--- config.mk ---
export PLATFORM = asap7
export DESIGN_NAME = ball_bounce_multi
export DESIGN_NICKNAME = d
export VERILOG_FILES = /design/src/rtl/ball_bounce_multi.sv
export SDC_FILE = /design/constraint.sdc
export NUM_CORES = 1
export LEC_CHECK = 0
export ABC_AREA = 1
export BUFFER_PORTS_ARGS = -buffer_cell BUFx4_ASAP7_75t_R
export CORE_ASPECT_RATIO = 0.75
export CORE_UTILIZATION = 35
export CORNER = BC
export CTS_CLUSTER_DIAMETER = 50
export DETAILED_ROUTE_END_ITERATION = 12
export GPL_TIMING_DRIVEN = 0
export SYNTH_ARGS = -nofsm -noshare
export SYNTH_HDL_FRONTEND = slang
export SYNTH_SLANG_ARGS = --single-unit
--- constraint.sdc ---
# times in ps, capacitances in fF
create_clock -name i_clk -period 1520 [get_ports i_clk]
set_input_delay 0 -clock i_clk [delete_from_list [all_inputs] [get_ports i_clk]]
set_output_delay 0 -clock i_clk [all_outputs]
set_load 0.5 [all_outputs]
--- src/rtl/ball_bounce_multi.sv ---
// ============================================================================
// Module      : ball_bounce_multi
// Description : NUM_BALLS bouncing square balls, advanced once per frame on the
//               vsync assertion edge and rendered as a registered 3-bit colour.
//               Optional macro BALL_COLLIDE_EN adds a per-frame overlap flag.
// Revision    : 1.0 - initial release
// ============================================================================
`default_nettype none

module ball_bounce_multi #(
    parameter int NUM_BALLS        = 2,
    parameter int BALL_SIZE        = 8,
    parameter int H_ACTIVE         = 640,
    parameter int V_ACTIVE         = 480,
    parameter int VEL_WIDTH        = 4,
    parameter int VSYNC_ACTIVE_LOW = 1
) (
    input  logic       i_clk,
    input  logic       i_rst_n,
    input  logic       i_vsync,
    input  logic       i_visible,
    input  logic [9:0] i_hpos,
    input  logic [9:0] i_vpos,
    output logic [2:0] o_rgb,
    output logic       o_busy,
    output logic       o_collide
);

    localparam int         c_KW     = (NUM_BALLS > 1) ? $clog2(NUM_BALLS) : 1;
    localparam logic [9:0] c_MAX_X  = 10'(H_ACTIVE - BALL_SIZE);
    localparam logic [9:0] c_MAX_Y  = 10'(V_ACTIVE - BALL_SIZE);
    localparam logic [9:0] c_SIZE   = 10'(BALL_SIZE);
    localparam logic       c_VS_POL = (VSYNC_ACTIVE_LOW != 0);
    localparam int         c_VMSB   = VEL_WIDTH - 1;

    typedef enum logic [1:0] {
        S_IDLE  = 2'd0,
        S_UPD_X = 2'd1,
        S_UPD_Y = 2'd2
    } state_t;

    state_t                      r_state;
    state_t                      w_state_next;
    logic [c_KW-1:0]             r_k;
    logic [c_KW-1:0]             w_k_next;
    logic                        w_busy;

    logic                        w_vs_act;
    logic                        r_vs_act_d;
    logic                        w_tick;

    logic [9:0]                  r_x  [NUM_BALLS];
    logic [9:0]                  r_y  [NUM_BALLS];
    logic signed [VEL_WIDTH-1:0] r_vx [NUM_BALLS];
    logic signed [VEL_WIDTH-1:0] r_vy [NUM_BALLS];

    logic                        w_is_y;
    logic [9:0]                  w_pos;
    logic signed [VEL_WIDTH-1:0] w_vel;
    logic signed [VEL_WIDTH-1:0] w_neg_vel;
    logic [9:0]                  w_max;
    logic [VEL_WIDTH-1:0]        w_mag;
    logic [10:0]                 w_sum;
    logic [9:0]                  w_diff;
    logic [9:0]                  w_new_pos;
    logic signed [VEL_WIDTH-1:0] w_new_vel;

    logic [NUM_BALLS-1:0]        w_hit;
    logic [2:0]                  w_col;
    logic [2:0]                  r_rgb;

    // Sync edge detection, normalised to an active-high pulse
    assign w_vs_act = i_vsync ^ c_VS_POL;
    assign w_tick   = w_vs_act & ~r_vs_act_d;

    always_ff @(posedge i_clk or negedge i_rst_n) begin
        if (!i_rst_n) begin
            r_vs_act_d <= 1'b0;
        end else begin
            r_vs_act_d <= w_vs_act;
        end
    end

    always_ff @(posedge i_clk or negedge i_rst_n) begin
        if (!i_rst_n) begin
            r_state <= S_IDLE;
            r_k     <= '0;
        end else begin
            r_state <= w_state_next;
            r_k     <= w_k_next;
        end
    end

    always_comb begin
        w_state_next = r_state;
        w_k_next     = r_k;
        w_busy       = 1'b0;
        case (r_state)
            S_IDLE: begin
                if (w_tick) begin
                    w_state_next = S_UPD_X;
                    w_k_next     = '0;
                end
            end
            S_UPD_X: begin
                w_busy       = 1'b1;
                w_state_next = S_UPD_Y;
            end
            S_UPD_Y: begin
                w_busy = 1'b1;
                if (r_k == c_KW'(NUM_BALLS - 1)) begin
                    w_state_next = S_IDLE;
                end else begin
                    w_k_next     = r_k + 1'b1;
                    w_state_next = S_UPD_X;
                end
            end
            default: w_state_next = S_IDLE;
        endcase
    end

    assign o_busy = w_busy;

    // Select the axis of ball k that the current state is updating
    always_comb begin
        w_is_y = (r_state == S_UPD_Y);
        w_pos  = r_x[0];
        w_vel  = r_vx[0];
        for (int i = 0; i < NUM_BALLS; i++) begin
            if (r_k == c_KW'(i)) begin
                w_pos = w_is_y ? r_y[i]  : r_x[i];
                w_vel = w_is_y ? r_vy[i] : r_vx[i];
            end
        end
        w_max = w_is_y ? c_MAX_Y : c_MAX_X;
    end

    // Wall reflection; the 11-bit sum keeps an overshoot from wrapping
    always_comb begin
        w_neg_vel = -w_vel;
        w_mag     = w_vel[c_VMSB] ? $unsigned(w_neg_vel) : $unsigned(w_vel);
        w_sum     = {1'b0, w_pos} + 11'(w_mag);
        w_diff    = w_pos - 10'(w_mag);
        w_new_vel = w_vel;
        if (!w_vel[c_VMSB] && (w_vel != '0) && (w_sum > {1'b0, w_max})) begin
            w_new_pos = w_max;
            w_new_vel = w_neg_vel;
        end else if (w_vel[c_VMSB] && (w_pos < 10'(w_mag))) begin
            w_new_pos = '0;
            w_new_vel = w_neg_vel;
        end else if (w_vel[c_VMSB]) begin
            w_new_pos = w_diff;
        end else begin
            w_new_pos = w_sum[9:0];
        end
    end

    always_ff @(posedge i_clk or negedge i_rst_n) begin
        if (!i_rst_n) begin
            for (int i = 0; i < NUM_BALLS; i++) begin
                r_x[i]  <= 10'(64 + 128 * i);
                r_y[i]  <= 10'(48 + 96 * i);
                r_vx[i] <= VEL_WIDTH'(i + 1);
                r_vy[i] <= ((i % 2) == 0) ? VEL_WIDTH'(i + 1) : VEL_WIDTH'(-(i + 1));
            end
        end else begin
            for (int i = 0; i < NUM_BALLS; i++) begin
                if (r_k == c_KW'(i)) begin
                    if (r_state == S_UPD_X) begin
                        r_x[i]  <= w_new_pos;
                        r_vx[i] <= w_new_vel;
                    end
                    if (r_state == S_UPD_Y) begin
                        r_y[i]  <= w_new_pos;
                        r_vy[i] <= w_new_vel;
                    end
                end
            end
        end
    end

    // Unsigned wrap makes pixels left of / above a ball fail the range test
    generate
        for (genvar gi = 0; gi < NUM_BALLS; gi++) begin : g_hit
            logic [9:0] w_dx;
            logic [9:0] w_dy;
            assign w_dx      = i_hpos - r_x[gi];
            assign w_dy      = i_vpos - r_y[gi];
            assign w_hit[gi] = (w_dx < c_SIZE) && (w_dy < c_SIZE);
        end
    endgenerate

    always_comb begin
        w_col = 3'd0;
        for (int i = NUM_BALLS - 1; i >= 0; i--) begin
            if (w_hit[i]) begin
                w_col = 3'(i + 1);
            end
        end
    end

    always_ff @(posedge i_clk or negedge i_rst_n) begin
        if (!i_rst_n) begin
            r_rgb <= 3'd0;
        end else begin
            r_rgb <= i_visible ? w_col : 3'd0;
        end
    end

    assign o_rgb = r_rgb;

`ifdef BALL_COLLIDE_EN
    logic r_coll_sticky;
    logic r_collide;
    logic w_multi_hit;

    assign w_multi_hit = i_visible && ($countones(w_hit) >= 2);

    // The flag for the finished frame is latched at the tick, then restarted
    always_ff @(posedge i_clk or negedge i_rst_n) begin
        if (!i_rst_n) begin
            r_coll_sticky <= 1'b0;
            r_collide     <= 1'b0;
        end else if (w_tick && (r_state == S_IDLE)) begin
            r_collide     <= r_coll_sticky;
            r_coll_sticky <= 1'b0;
        end else if (w_multi_hit) begin
            r_coll_sticky <= 1'b1;
        end
    end

    assign o_collide = r_collide;
`else
    assign o_collide = 1'b0;
`endif

endmodule

`default_nettype wire
==> metrics.cfg, run 1 <==
[placed_design]
gp_congestion = 0.593
portBuffers = 25
dp_hpwl_um = 1490

[logic_synthesis]
syn_area_per_cell_um2 = 0.125
async_flop_share = 1.00
yosys_register_bits = 62
ys_types = 45
yosysWarnings = 1
synthFlopType = DFFASRHQNx1
synthesis.area_um2 = 83.8
syn_inst = 671
yosysSeqAreaShare = 0.281

[clocking]
cts_sinks = 62
root_buffer = BUFx4
cts_setup_buffers = 0
htreeDepth = 3
cts-resized-gates = 0
holdBufCountCts = 14
cts_tree = done
clk_pin_slew_ps = 18
clk_latency_ps = 50
cts_buffers = 9
clockBufferDepth = 2

[floorplan]
dieArea_um2 = 306
placementRows = 49
start_util = 0.355
die_w_um = 19.9
ios = 29
core_um2 = 236
die_h_um = 15.4

[timing]
finalSetupTns_ps = 0
tightest_slew_ps = 181
max_freq_mhz = 1710
period_minus_slack_ps = 585
rsz0062_at_grt = no
finalCritPeriodShare = 0.385
max_slew_margin = 0.436
hold_viol = 0
finalSetupViolCount = 0
skew_ps = 5.31
slew_violations = 0

[drt]
drt-total-wl_um = 1990
firstDrtPassIters = 3
ant_nets = 0
routedWlPerCell_um = 2.24
route.detailed.drc = 0
viasPerCell = 6.98
drt-initial-drc-count = 112
vias = 6196

[setup_path]
startpoint_type = flip-flop
worst_ep_required_time_ps = 1554
crit_type = flip-flop to flip-flop
cp_max_fo = 10
crit_path_end_kind = flip-flop
cp_data_arrival_time_ps = 619
r2r_cells = 25

[layout]
syn2layout_area_growth_pct = 13.5
fin_nets = 826
n_antenna_cell = 0
layout-drive-gt1-share = 0.256
fillers = 1221

[worst_hold_path]
hold_path_class = primary input to flip-flop
whs_path_depth = 6

[global_route]
grtUsageTotal = 0.0813
grt_start_max_net_pins = 48
overflow = 0
grt_pass1_wl_um = 3050
first_global_vias = 5476

[outcome]
status = finished clean

[job]
maxCapViolCount = 0

==> cell families after synthesis <==
family	share of synthesized area
AOI/OAI and AO/OA	0.274
and+or+nand+nor	0.236
DFF	0.281
other	0.00104
buffers and inverters	0.0938
xor gates and xnor gates	0.0632
adders and majority gates	0.0508
==> per-stage QoR <==
step / cells / hold WS [ps] / area (um2) / util / worst slack [ps]
floorplan: 733 / -25.8 / 86.5 / - / 1006
global placement: 856 / 13.2 / 91.9 / 0.390 / 947
detailed placement: 856 / 13.4 / 91.9 / 0.390 / 947
CTS: 886 / 0.148 / 94.9 / 0.403 / 942
global route: 888 / 4.66 / 95.0 / 0.403 / 918
finish: 888 / 5.83 / 95.0 / 0.403 / 935
==> path summary, 6_finish.rpt <==
kind	start	end	slack, ps
setup / recovery	r_state[1]	r_x[13]	935
hold / removal	i_vsync	r_vs_act_d	6
setup reg to reg	r_state[1]	r_x[13]	935
hold reg to reg	r_vx[4]	r_vx[4]	37
max in group asynchronous	i_rst_n	r_vx[4]	1408
min in group asynchronous	i_rst_n	r_x[7]	7
==> synthesized netlist by cell type (3+ instances only) <==
master	number	area (um2)
NOR2x2	6	0.875
INVx2	3	0.175
OAI21x1	39	4.55
AND2x2	19	1.66
OA211x2	6	0.700
XOR2x2	29	4.65
NOR3x1	12	1.92
NAND3x1	6	0.962
AO221x1	3	0.437
MAJx2	6	0.787
INVx1	107	4.68
DFFASRHQNx1	62	23.5
AO21x1	72	6.30
AND3x1	13	1.14
NAND2x1	53	4.64
BUFx2	21	1.53
FAx1	17	3.47
NAND2x2	12	1.75
OA21x2	21	2.14
AO21x2	3	0.306
NOR2x1	63	5.51
AND5x1	3	0.350
AOI21x1	62	7.23
XNOR2x2	4	0.642
==> per-layer routing <==
layer	up-vias	GRT usage	part of all wire	routed length (um)
M7	-	0	0	0
M6	0	0	0	0
M5	0	0.0128	0.014	27
M4	28	0.0231	0.10	203
M3	350	0.137	0.42	843
M2	3521	0.227	0.46	913
M1	2297	-	-	-
==> layout make-up <==
cell class | instances | area [um2] | share of cell area
buffer | 27 | 2.52 | 0.0265
inverter | 115 | 5.34 | 0.0561
sequential | 62 | 23.5 | 0.247
timing repair buffer | 41 | 3.72 | 0.0391
tie | 64 | 2.80 | 0.0295
tap | 98 | 2.86 | 0.0301
clock inverter | 5 | 0.671 | 0.00706
clock buffer | 11 | 1.33 | 0.0140
multi-input combinational | 465 | 52.3 | 0.550
==> state kept, by name (all words and copies together), names as in the netlist <==
register,count
r_vx,8
r_y,20
o_rgb,2
r_k,1
r_state,2
r_vy,8
r_vs_act_d,1
r_x,20
==> critical path: stages, from the launching register on <==
cell and delay (ps):
DFFASRHQNx1 49, BUFx12f 20, INVx5 11, NAND2x2 14
BUFx6f 21, BUFx2 25, BUFx3 29, BUFx2 32
AO21x1 22, NAND2x1 15, INVx1 13, FAx1 39
NOR2x2 19, INVx1 12, OAI21x1 10, AOI21x1 26
NAND3x1 15, INVx1 23, NOR3x1 18, NOR2x1 11
NOR2x1 15, AOI21x1 40, NAND2x2 33, INVx4 14
NOR2x2 14, AOI21x1 11
==> layout by cell type, fill, tap and decap left out, types with 12 or more instances in the layout <==
| cell | n |
|---|---|
| NAND2x2 | 12 |
| BUFx4 | 34 |
| NAND2x1 | 53 |
| OAI21x1 | 39 |
| AO21x1 | 72 |
| NOR2x1 | 63 |
| OA21x2 | 21 |
| DFFASRHQNx1 | 62 |
| BUFx2 | 37 |
| AND3x1 | 13 |
| XOR2x2 | 29 |
| AND2x2 | 19 |
| NOR3x1 | 12 |
| AOI21x1 | 62 |
| TIEHIx1 | 62 |
| INVx1 | 107 |
| FAx1 | 17 |
Power of run 1 is left out: the tool's default activity adds up to more than one toggle a clock period on the data nets, which glitch-free logic cannot reach.
==> run 2: changes to the inputs <==
- clock period: 1520 -> 560 ps (I/O delays scaled with it)
==> run 2 against run 1 <==
Effect of this change: via count is essentially flat; first-iteration DRC count shrank 3.6%; sequential cell count is the same; setup slack lost 910 ps; sequential share of layout area shrank 0.17 points; clock-buffer cell count is the same; utilization grew 0.28 points; maximum frequency grew 8.4%; global-route usage is essentially flat; wire length grew 0.65%; non-clock buffer count grew 5; clock skew shrank 0.40 ps; largest cell class unchanged.
==> metrics.cfg, run 2 (synthesis results as in run 1) <==
[clocking]
htreeDepth = 3  ; unchanged
cts_sinks = 62  ; unchanged
clk_pin_slew_ps = 18  ; about the same
root_buffer = BUFx4
cts_tree = done
clockBufferDepth = 2  ; unchanged
cts_buffers = 9  ; unchanged
clk_latency_ps = 50  ; about the same

[setup_path]
critPathSlowestCell = DFFASRHQNx1
rrSetupSlack_ps = 20  ; -915 ps
rr_startpoint = r_state[1]
cp_data_arrival_time_ps = 574  ; -45 ps
r2r_cells = 28  ; +12%
crit_path_start = r_state[1]
worst_ep_required_time_ps = 595  ; -960 ps
max_stage_delay_ps = 49  ; about the same
crit_path_end_kind = flip-flop
crit_type = flip-flop to flip-flop
crit_family = buffers and inverters
path_buf_inv = 13  ; +3
cp_max_fo = 10  ; unchanged
startpoint_type = flip-flop
rr_endpoint = r_x[13]

[global_route]
first_global_vias = 5492  ; +0.29%
grt_start_max_net_pins = 48  ; unchanged
grt_pass1_wl_um = 3060  ; +0.33%
grtUsageTotal = 0.0816  ; +0.000317
overflow = 0  ; unchanged

[timing]
period_minus_slack_ps = 540  ; -45.2 ps
max_freq_mhz = 1850  ; +8.4%
tightest_slew_ps = 180  ; -0.700 ps
finalSetupViolCount = 0  ; unchanged
hold_viol = 0  ; unchanged
finalCritPeriodShare = 0.964  ; +0.579
max_slew_margin = 0.438  ; +0.00219
slew_violations = 0  ; unchanged
skew_ps = 4.91  ; -0.404 ps
setup_slack_ps = 20.3  ; -915 ps
rsz0062_at_grt = no

[layout]
final_util = 0.406  ; +0.00278
multiInputGateArea_um2 = 52.3  ; unchanged
top_regs = r_x: 20 flops, r_y: 20 flops
n_antenna_cell = 0  ; unchanged
final_common_cell = INVx1
seqCellArea_um2 = 23.5  ; unchanged
layout-drive-gt1-share = 0.260  ; +0.00468
mostFrequentLayoutCells = 107 x INVx1, 72 x AO21x1, 63 x NOR2x1
fin_nets = 831  ; +0.61%
syn2layout_area_growth_pct = 14.3
fillers = 1221  ; unchanged

[drt]
wl_m3_um = 853  ; +1.2%
firstDrtPassIters = 3  ; unchanged
routedWlPerCell_um = 2.24  ; about the same
vias = 6199  ; +0.048%
viasPerCell = 6.94  ; -0.51%
route.detailed.drc = 0  ; unchanged
drt-initial-drc-count = 108  ; -3.6%
ant_nets = 0  ; unchanged
wirelength_m2_um = 915  ; +0.22%
drt-total-wl_um = 2000  ; +0.65%
m4RoutedLength_um = 203  ; unchanged

[floorplan]
ios = 29  ; unchanged
placementRows = 49  ; unchanged
die_w_um = 19.9  ; unchanged
core_um2 = 236  ; unchanged
die_h_um = 15.4  ; unchanged
dieArea_um2 = 306  ; unchanged
start_util = 0.355  ; unchanged

[worst_hold_path]
min-delay-start = i_vsync
whs_path_depth = 6  ; unchanged
hold_path_class = primary input to flip-flop
hold_end = r_vs_act_d

[job]
maxCapViolCount = 0  ; unchanged

[placed_design]
portBuffers = 25  ; unchanged
dp_hpwl_um = 1490  ; unchanged
pre_cts_ws_ps = -13.1  ; -960 ps
gp_congestion = 0.593  ; unchanged

[outcome]
status = finished clean

## run 2: worst register-to-register path, delay by kind of cell, from the launching register on
family / cells / stage delay (ps)
compound gates: 6 / 93
fa+ha+maj: 1 / 28
buf+inv: 13 / 231
flops: 1 / 49
simple gates: 8 / 124
## run 2: worst max path at each step
| stage | to | slack, ps | cells past startpoint |
|---|---|---|---|
| after CTS | r_x[19] | 0.7 | 25 |
| final | r_x[13] | 20 | 28 |
| after floorplan | r_y[13] | 46 | 25 |
| after detailed placement | r_y[3] | -13 | 25 |
| after global placement | r_y[13] | -13 | 25 |
| after global routing | r_x[13] | 3 | 28 |
## run 2: routing by layer
metal	vias up	track usage	part of all wire
M5	2	0.0128	0.014
M3	326	0.138	0.43
M2	3534	0.228	0.46
M1	2308	-	-
M6	0	0	0
M7	-	0	0
M4	29	0.0231	0.10
## run 2: repair_timing
action / CTS / global route
hold endpoints to repair: 61 / 1
setup endpoints to repair: 34 / 49
resized for setup: 0 / 2
hold buffers: 14 / 2
setup buffers: 3 / 2
pin swaps: 3 / 3
## run 2: final cells by class
type | count | area share
tap | 98 | 0.0299
inverter | 115 | 0.0558
clock buffer | 11 | 0.0139
buffer | 27 | 0.0268
sequential | 62 | 0.246
multi-input combinational | 465 | 0.547
timing repair buffer | 46 | 0.0452
clock inverter | 5 | 0.00701
tie | 64 | 0.0293
## run 2: metrics by stage
stage / hold WS [ps] / std cells / setup TNS (ps) / instance area (um2)
after global placement: 13.2 / 856 / -264 / 91.9
after CTS: 0.148 / 889 / 0 / 95.3
after global routing: 4.66 / 893 / 0 / 95.7
after floorplan: -25.8 / 733 / 0 / 86.5
final: 5.77 / 893 / 0 / 95.7
after detailed placement: 13.4 / 856 / -266 / 91.9
Power of run 2 is left out for the same reason.
==> run 3: changes to the inputs <==
- BUFFER_PORTS_ARGS: -buffer_cell BUFx4_ASAP7_75t_R -> default
- CELL_PAD_IN_SITES_DETAIL_PLACEMENT: default -> 1
- CELL_PAD_IN_SITES_GLOBAL_PLACEMENT: default -> 1
- DONT_BUFFER_PORTS: default -> 1
- GPL_TIMING_DRIVEN: 0 -> default
- PLACE_DENSITY_LB_ADDON: default -> 0.1
==> run 3 against run 2 <==
Effect of this change: the run now ends with hold timing, slew limit unresolved; via count down 3.1%; clock skew is 0.19 ps lower; first-iteration DRC count is 27% lower; sequential cell count is the same; design area shrank 3.9%; critical endpoint unchanged.
==> metrics.cfg, run 3 (synthesis results as in run 1) <==
[timing]
max_slew_margin = -0.00151  ; -0.439
skew_ps = 4.71  ; -0.195 ps
period_minus_slack_ps = 528  ; -12.2 ps
hold_viol = 1  ; +1
rsz0062_at_grt = no
max_freq_mhz = 1900  ; +2.3%
finalCritPeriodShare = 0.942  ; -0.0218
tightest_slew_ps = 320  ; +141 ps
setup_slack_ps = 32.5  ; +12.2 ps
finalSetupTns_ps = 0  ; unchanged
finalSetupViolCount = 0  ; unchanged
slew_violations = 3  ; +3
holdWs_ps = -2.19  ; -7.96 ps

[clocking]
clk_latency_ps = 50  ; about the same
cts_sinks = 62  ; unchanged
root_buffer = BUFx4
clockBufferDepth = 2  ; unchanged
htreeDepth = 3  ; unchanged
cts_tree = done
cts_buffers = 9  ; unchanged
clk_pin_slew_ps = 19  ; about the same

[placed_design]
gp_congestion = 0.559  ; -5.8%
dp_hpwl_um = 1560  ; +4.6%
portBuffers = 0  ; -100%
pre_cts_ws_ps = 19.6  ; +32.7 ps

[drt]
viasPerCell = 7.02  ; +1.1%
ant_nets = 0  ; unchanged
drt-total-wl_um = 2030  ; +1.3%
vias = 6008  ; -3.1%
drt-initial-drc-count = 79  ; -27%
routedWlPerCell_um = 2.37  ; +5.6%
route.detailed.drc = 0  ; unchanged
firstDrtPassIters = 4  ; +1

[setup_path]
max_stage_delay_ps = 53  ; +4 ps
cp_data_arrival_time_ps = 561  ; -14 ps
crit_family = simple AND/OR/NAND/NOR gates
path_buf_inv = 7  ; -6
crit_path_end_kind = flip-flop
crit_type = flip-flop to flip-flop
startpoint_type = flip-flop
critPathSlowestCell = DFFASRHQNx1
worst_ep_required_time_ps = 593  ; -2 ps
cp_max_fo = 16  ; +6
crit_chain = BUFx6f -> INVx5 -> NAND2x2 -> BUFx3 -> AO21x1 -> NAND2x1 -> INVx1 -> FAx1 -> NOR2x2 -> INVx1 -> OAI21x1 -> AOI21x1 -> NAND3x1 -> INVx1 -> NOR3x1 -> NOR2x1 -> NOR2x1 -> AOI21x1 -> NAND2x2 -> INVx4 -> NOR2x2 -> AOI21x1

[floorplan]
placementRows = 49  ; unchanged
start_util = 0.355  ; unchanged
dieArea_um2 = 306  ; unchanged
ios = 29  ; unchanged
die_h_um = 15.4  ; unchanged
core_um2 = 236  ; unchanged
die_w_um = 19.9  ; unchanged

[layout]
syn2layout_area_growth_pct = 9.75
fin_nets = 794  ; -4.5%
n_antenna_cell = 0  ; unchanged
fillers = 1493  ; +22%
mostFrequentLayoutCells = 107 x INVx1, 72 x AO21x1, 63 x NOR2x1
layout-drive-gt1-share = 0.224  ; -0.0361
final_common_cell = INVx1
top_regs = r_x: 20 flops, r_y: 20 flops

[outcome]
violations = hold timing, slew limit
status = finished with violations

[global_route]
grt_pass1_wl_um = 3120  ; +2.2%
overflow = 0  ; unchanged
first_global_vias = 5678  ; +3.4%
grt_start_max_net_pins = 63  ; +31%
grtUsageTotal = 0.0826  ; +0.000991

[worst_hold_path]
hold_path_class = primary input to async pin

[job]
maxCapViolCount = 0  ; unchanged

run 3: cell types whose count changed in the layout (fill, tap and decap cells not counted), moves of 2 or more:
cell / previous run / this run
BUFx2: 36 / 21
BUFx6f: 5 / 3
BUFx4: 34 / 9
BUFx3: 4 / 11
BUFx12f: 2 / 0
run 3: layer usage:
layer  up-vias  routed length (um)  global-route usage
M1        2234                   -                   -
M2        3514                 892               0.204
M3         233                 984               0.163
M4          27                 113              0.0207
M5           0                  35              0.0138
M6           0                   0                   0
M7           -                   0                   0
run 3: path summary, 6_finish.rpt:
path / cells after the start / to / startpoint / slack [ps]
worst min register to register: 1 / r_vx[4] / r_vx[4] / 38
max in group asynchronous: 3 / r_vx[4] / i_rst_n / 412
worst min-delay path: 3 / r_y[19] / i_rst_n / -2
worst max register to register: 22 / r_x[13] / r_state[1] / 32
min in group i_clk: 5 / o_rgb[1] / i_hpos[9] / 9
worst max-delay path: 22 / r_x[13] / r_state[1] / 32
run 3: cell type report:
type                            instances  area, um2  share of cell area
Clock buffer                           11       1.33              0.0144
Clock inverter                          5      0.685             0.00745
Inverter                              115       5.34              0.0580
Multi-Input combinational cell        465       52.3               0.569
Sequential cell                        62       23.5               0.256
Tap cell                               98       2.86              0.0311
Tie cell                               64       2.80              0.0305
Timing Repair Buffer                   36       3.11              0.0338
run 3: worst register-to-register path, delay by kind of cell, from the launching register on:
kind | cells | stage delay [ps]
adders and majority gates | 1 | 39
and+or+nand+nor | 9 | 171
buffers and inverters | 7 | 138
AOI/OAI and AO/OA | 5 | 110
DFF | 1 | 53
run 3: per-stage QoR:
step / utilization / area (um2) / cells
after global routing: 0.390 / 91.9 / 856
after CTS: 0.388 / 91.4 / 851
final: 0.390 / 91.9 / 856
after detailed placement: 0.372 / 87.7 / 813
after global placement: 0.372 / 87.7 / 813
after floorplan: - / 86.5 / 733
run 3: what timing repair did:
item / in CTS / in global routing
hold buffers: 22 / 0
setup buffers: 0 / 5
setup endpoints to repair: 0 / 26
endpoints found under the hold margin: 67 / 0
Power of run 3 is left out for the same reason.
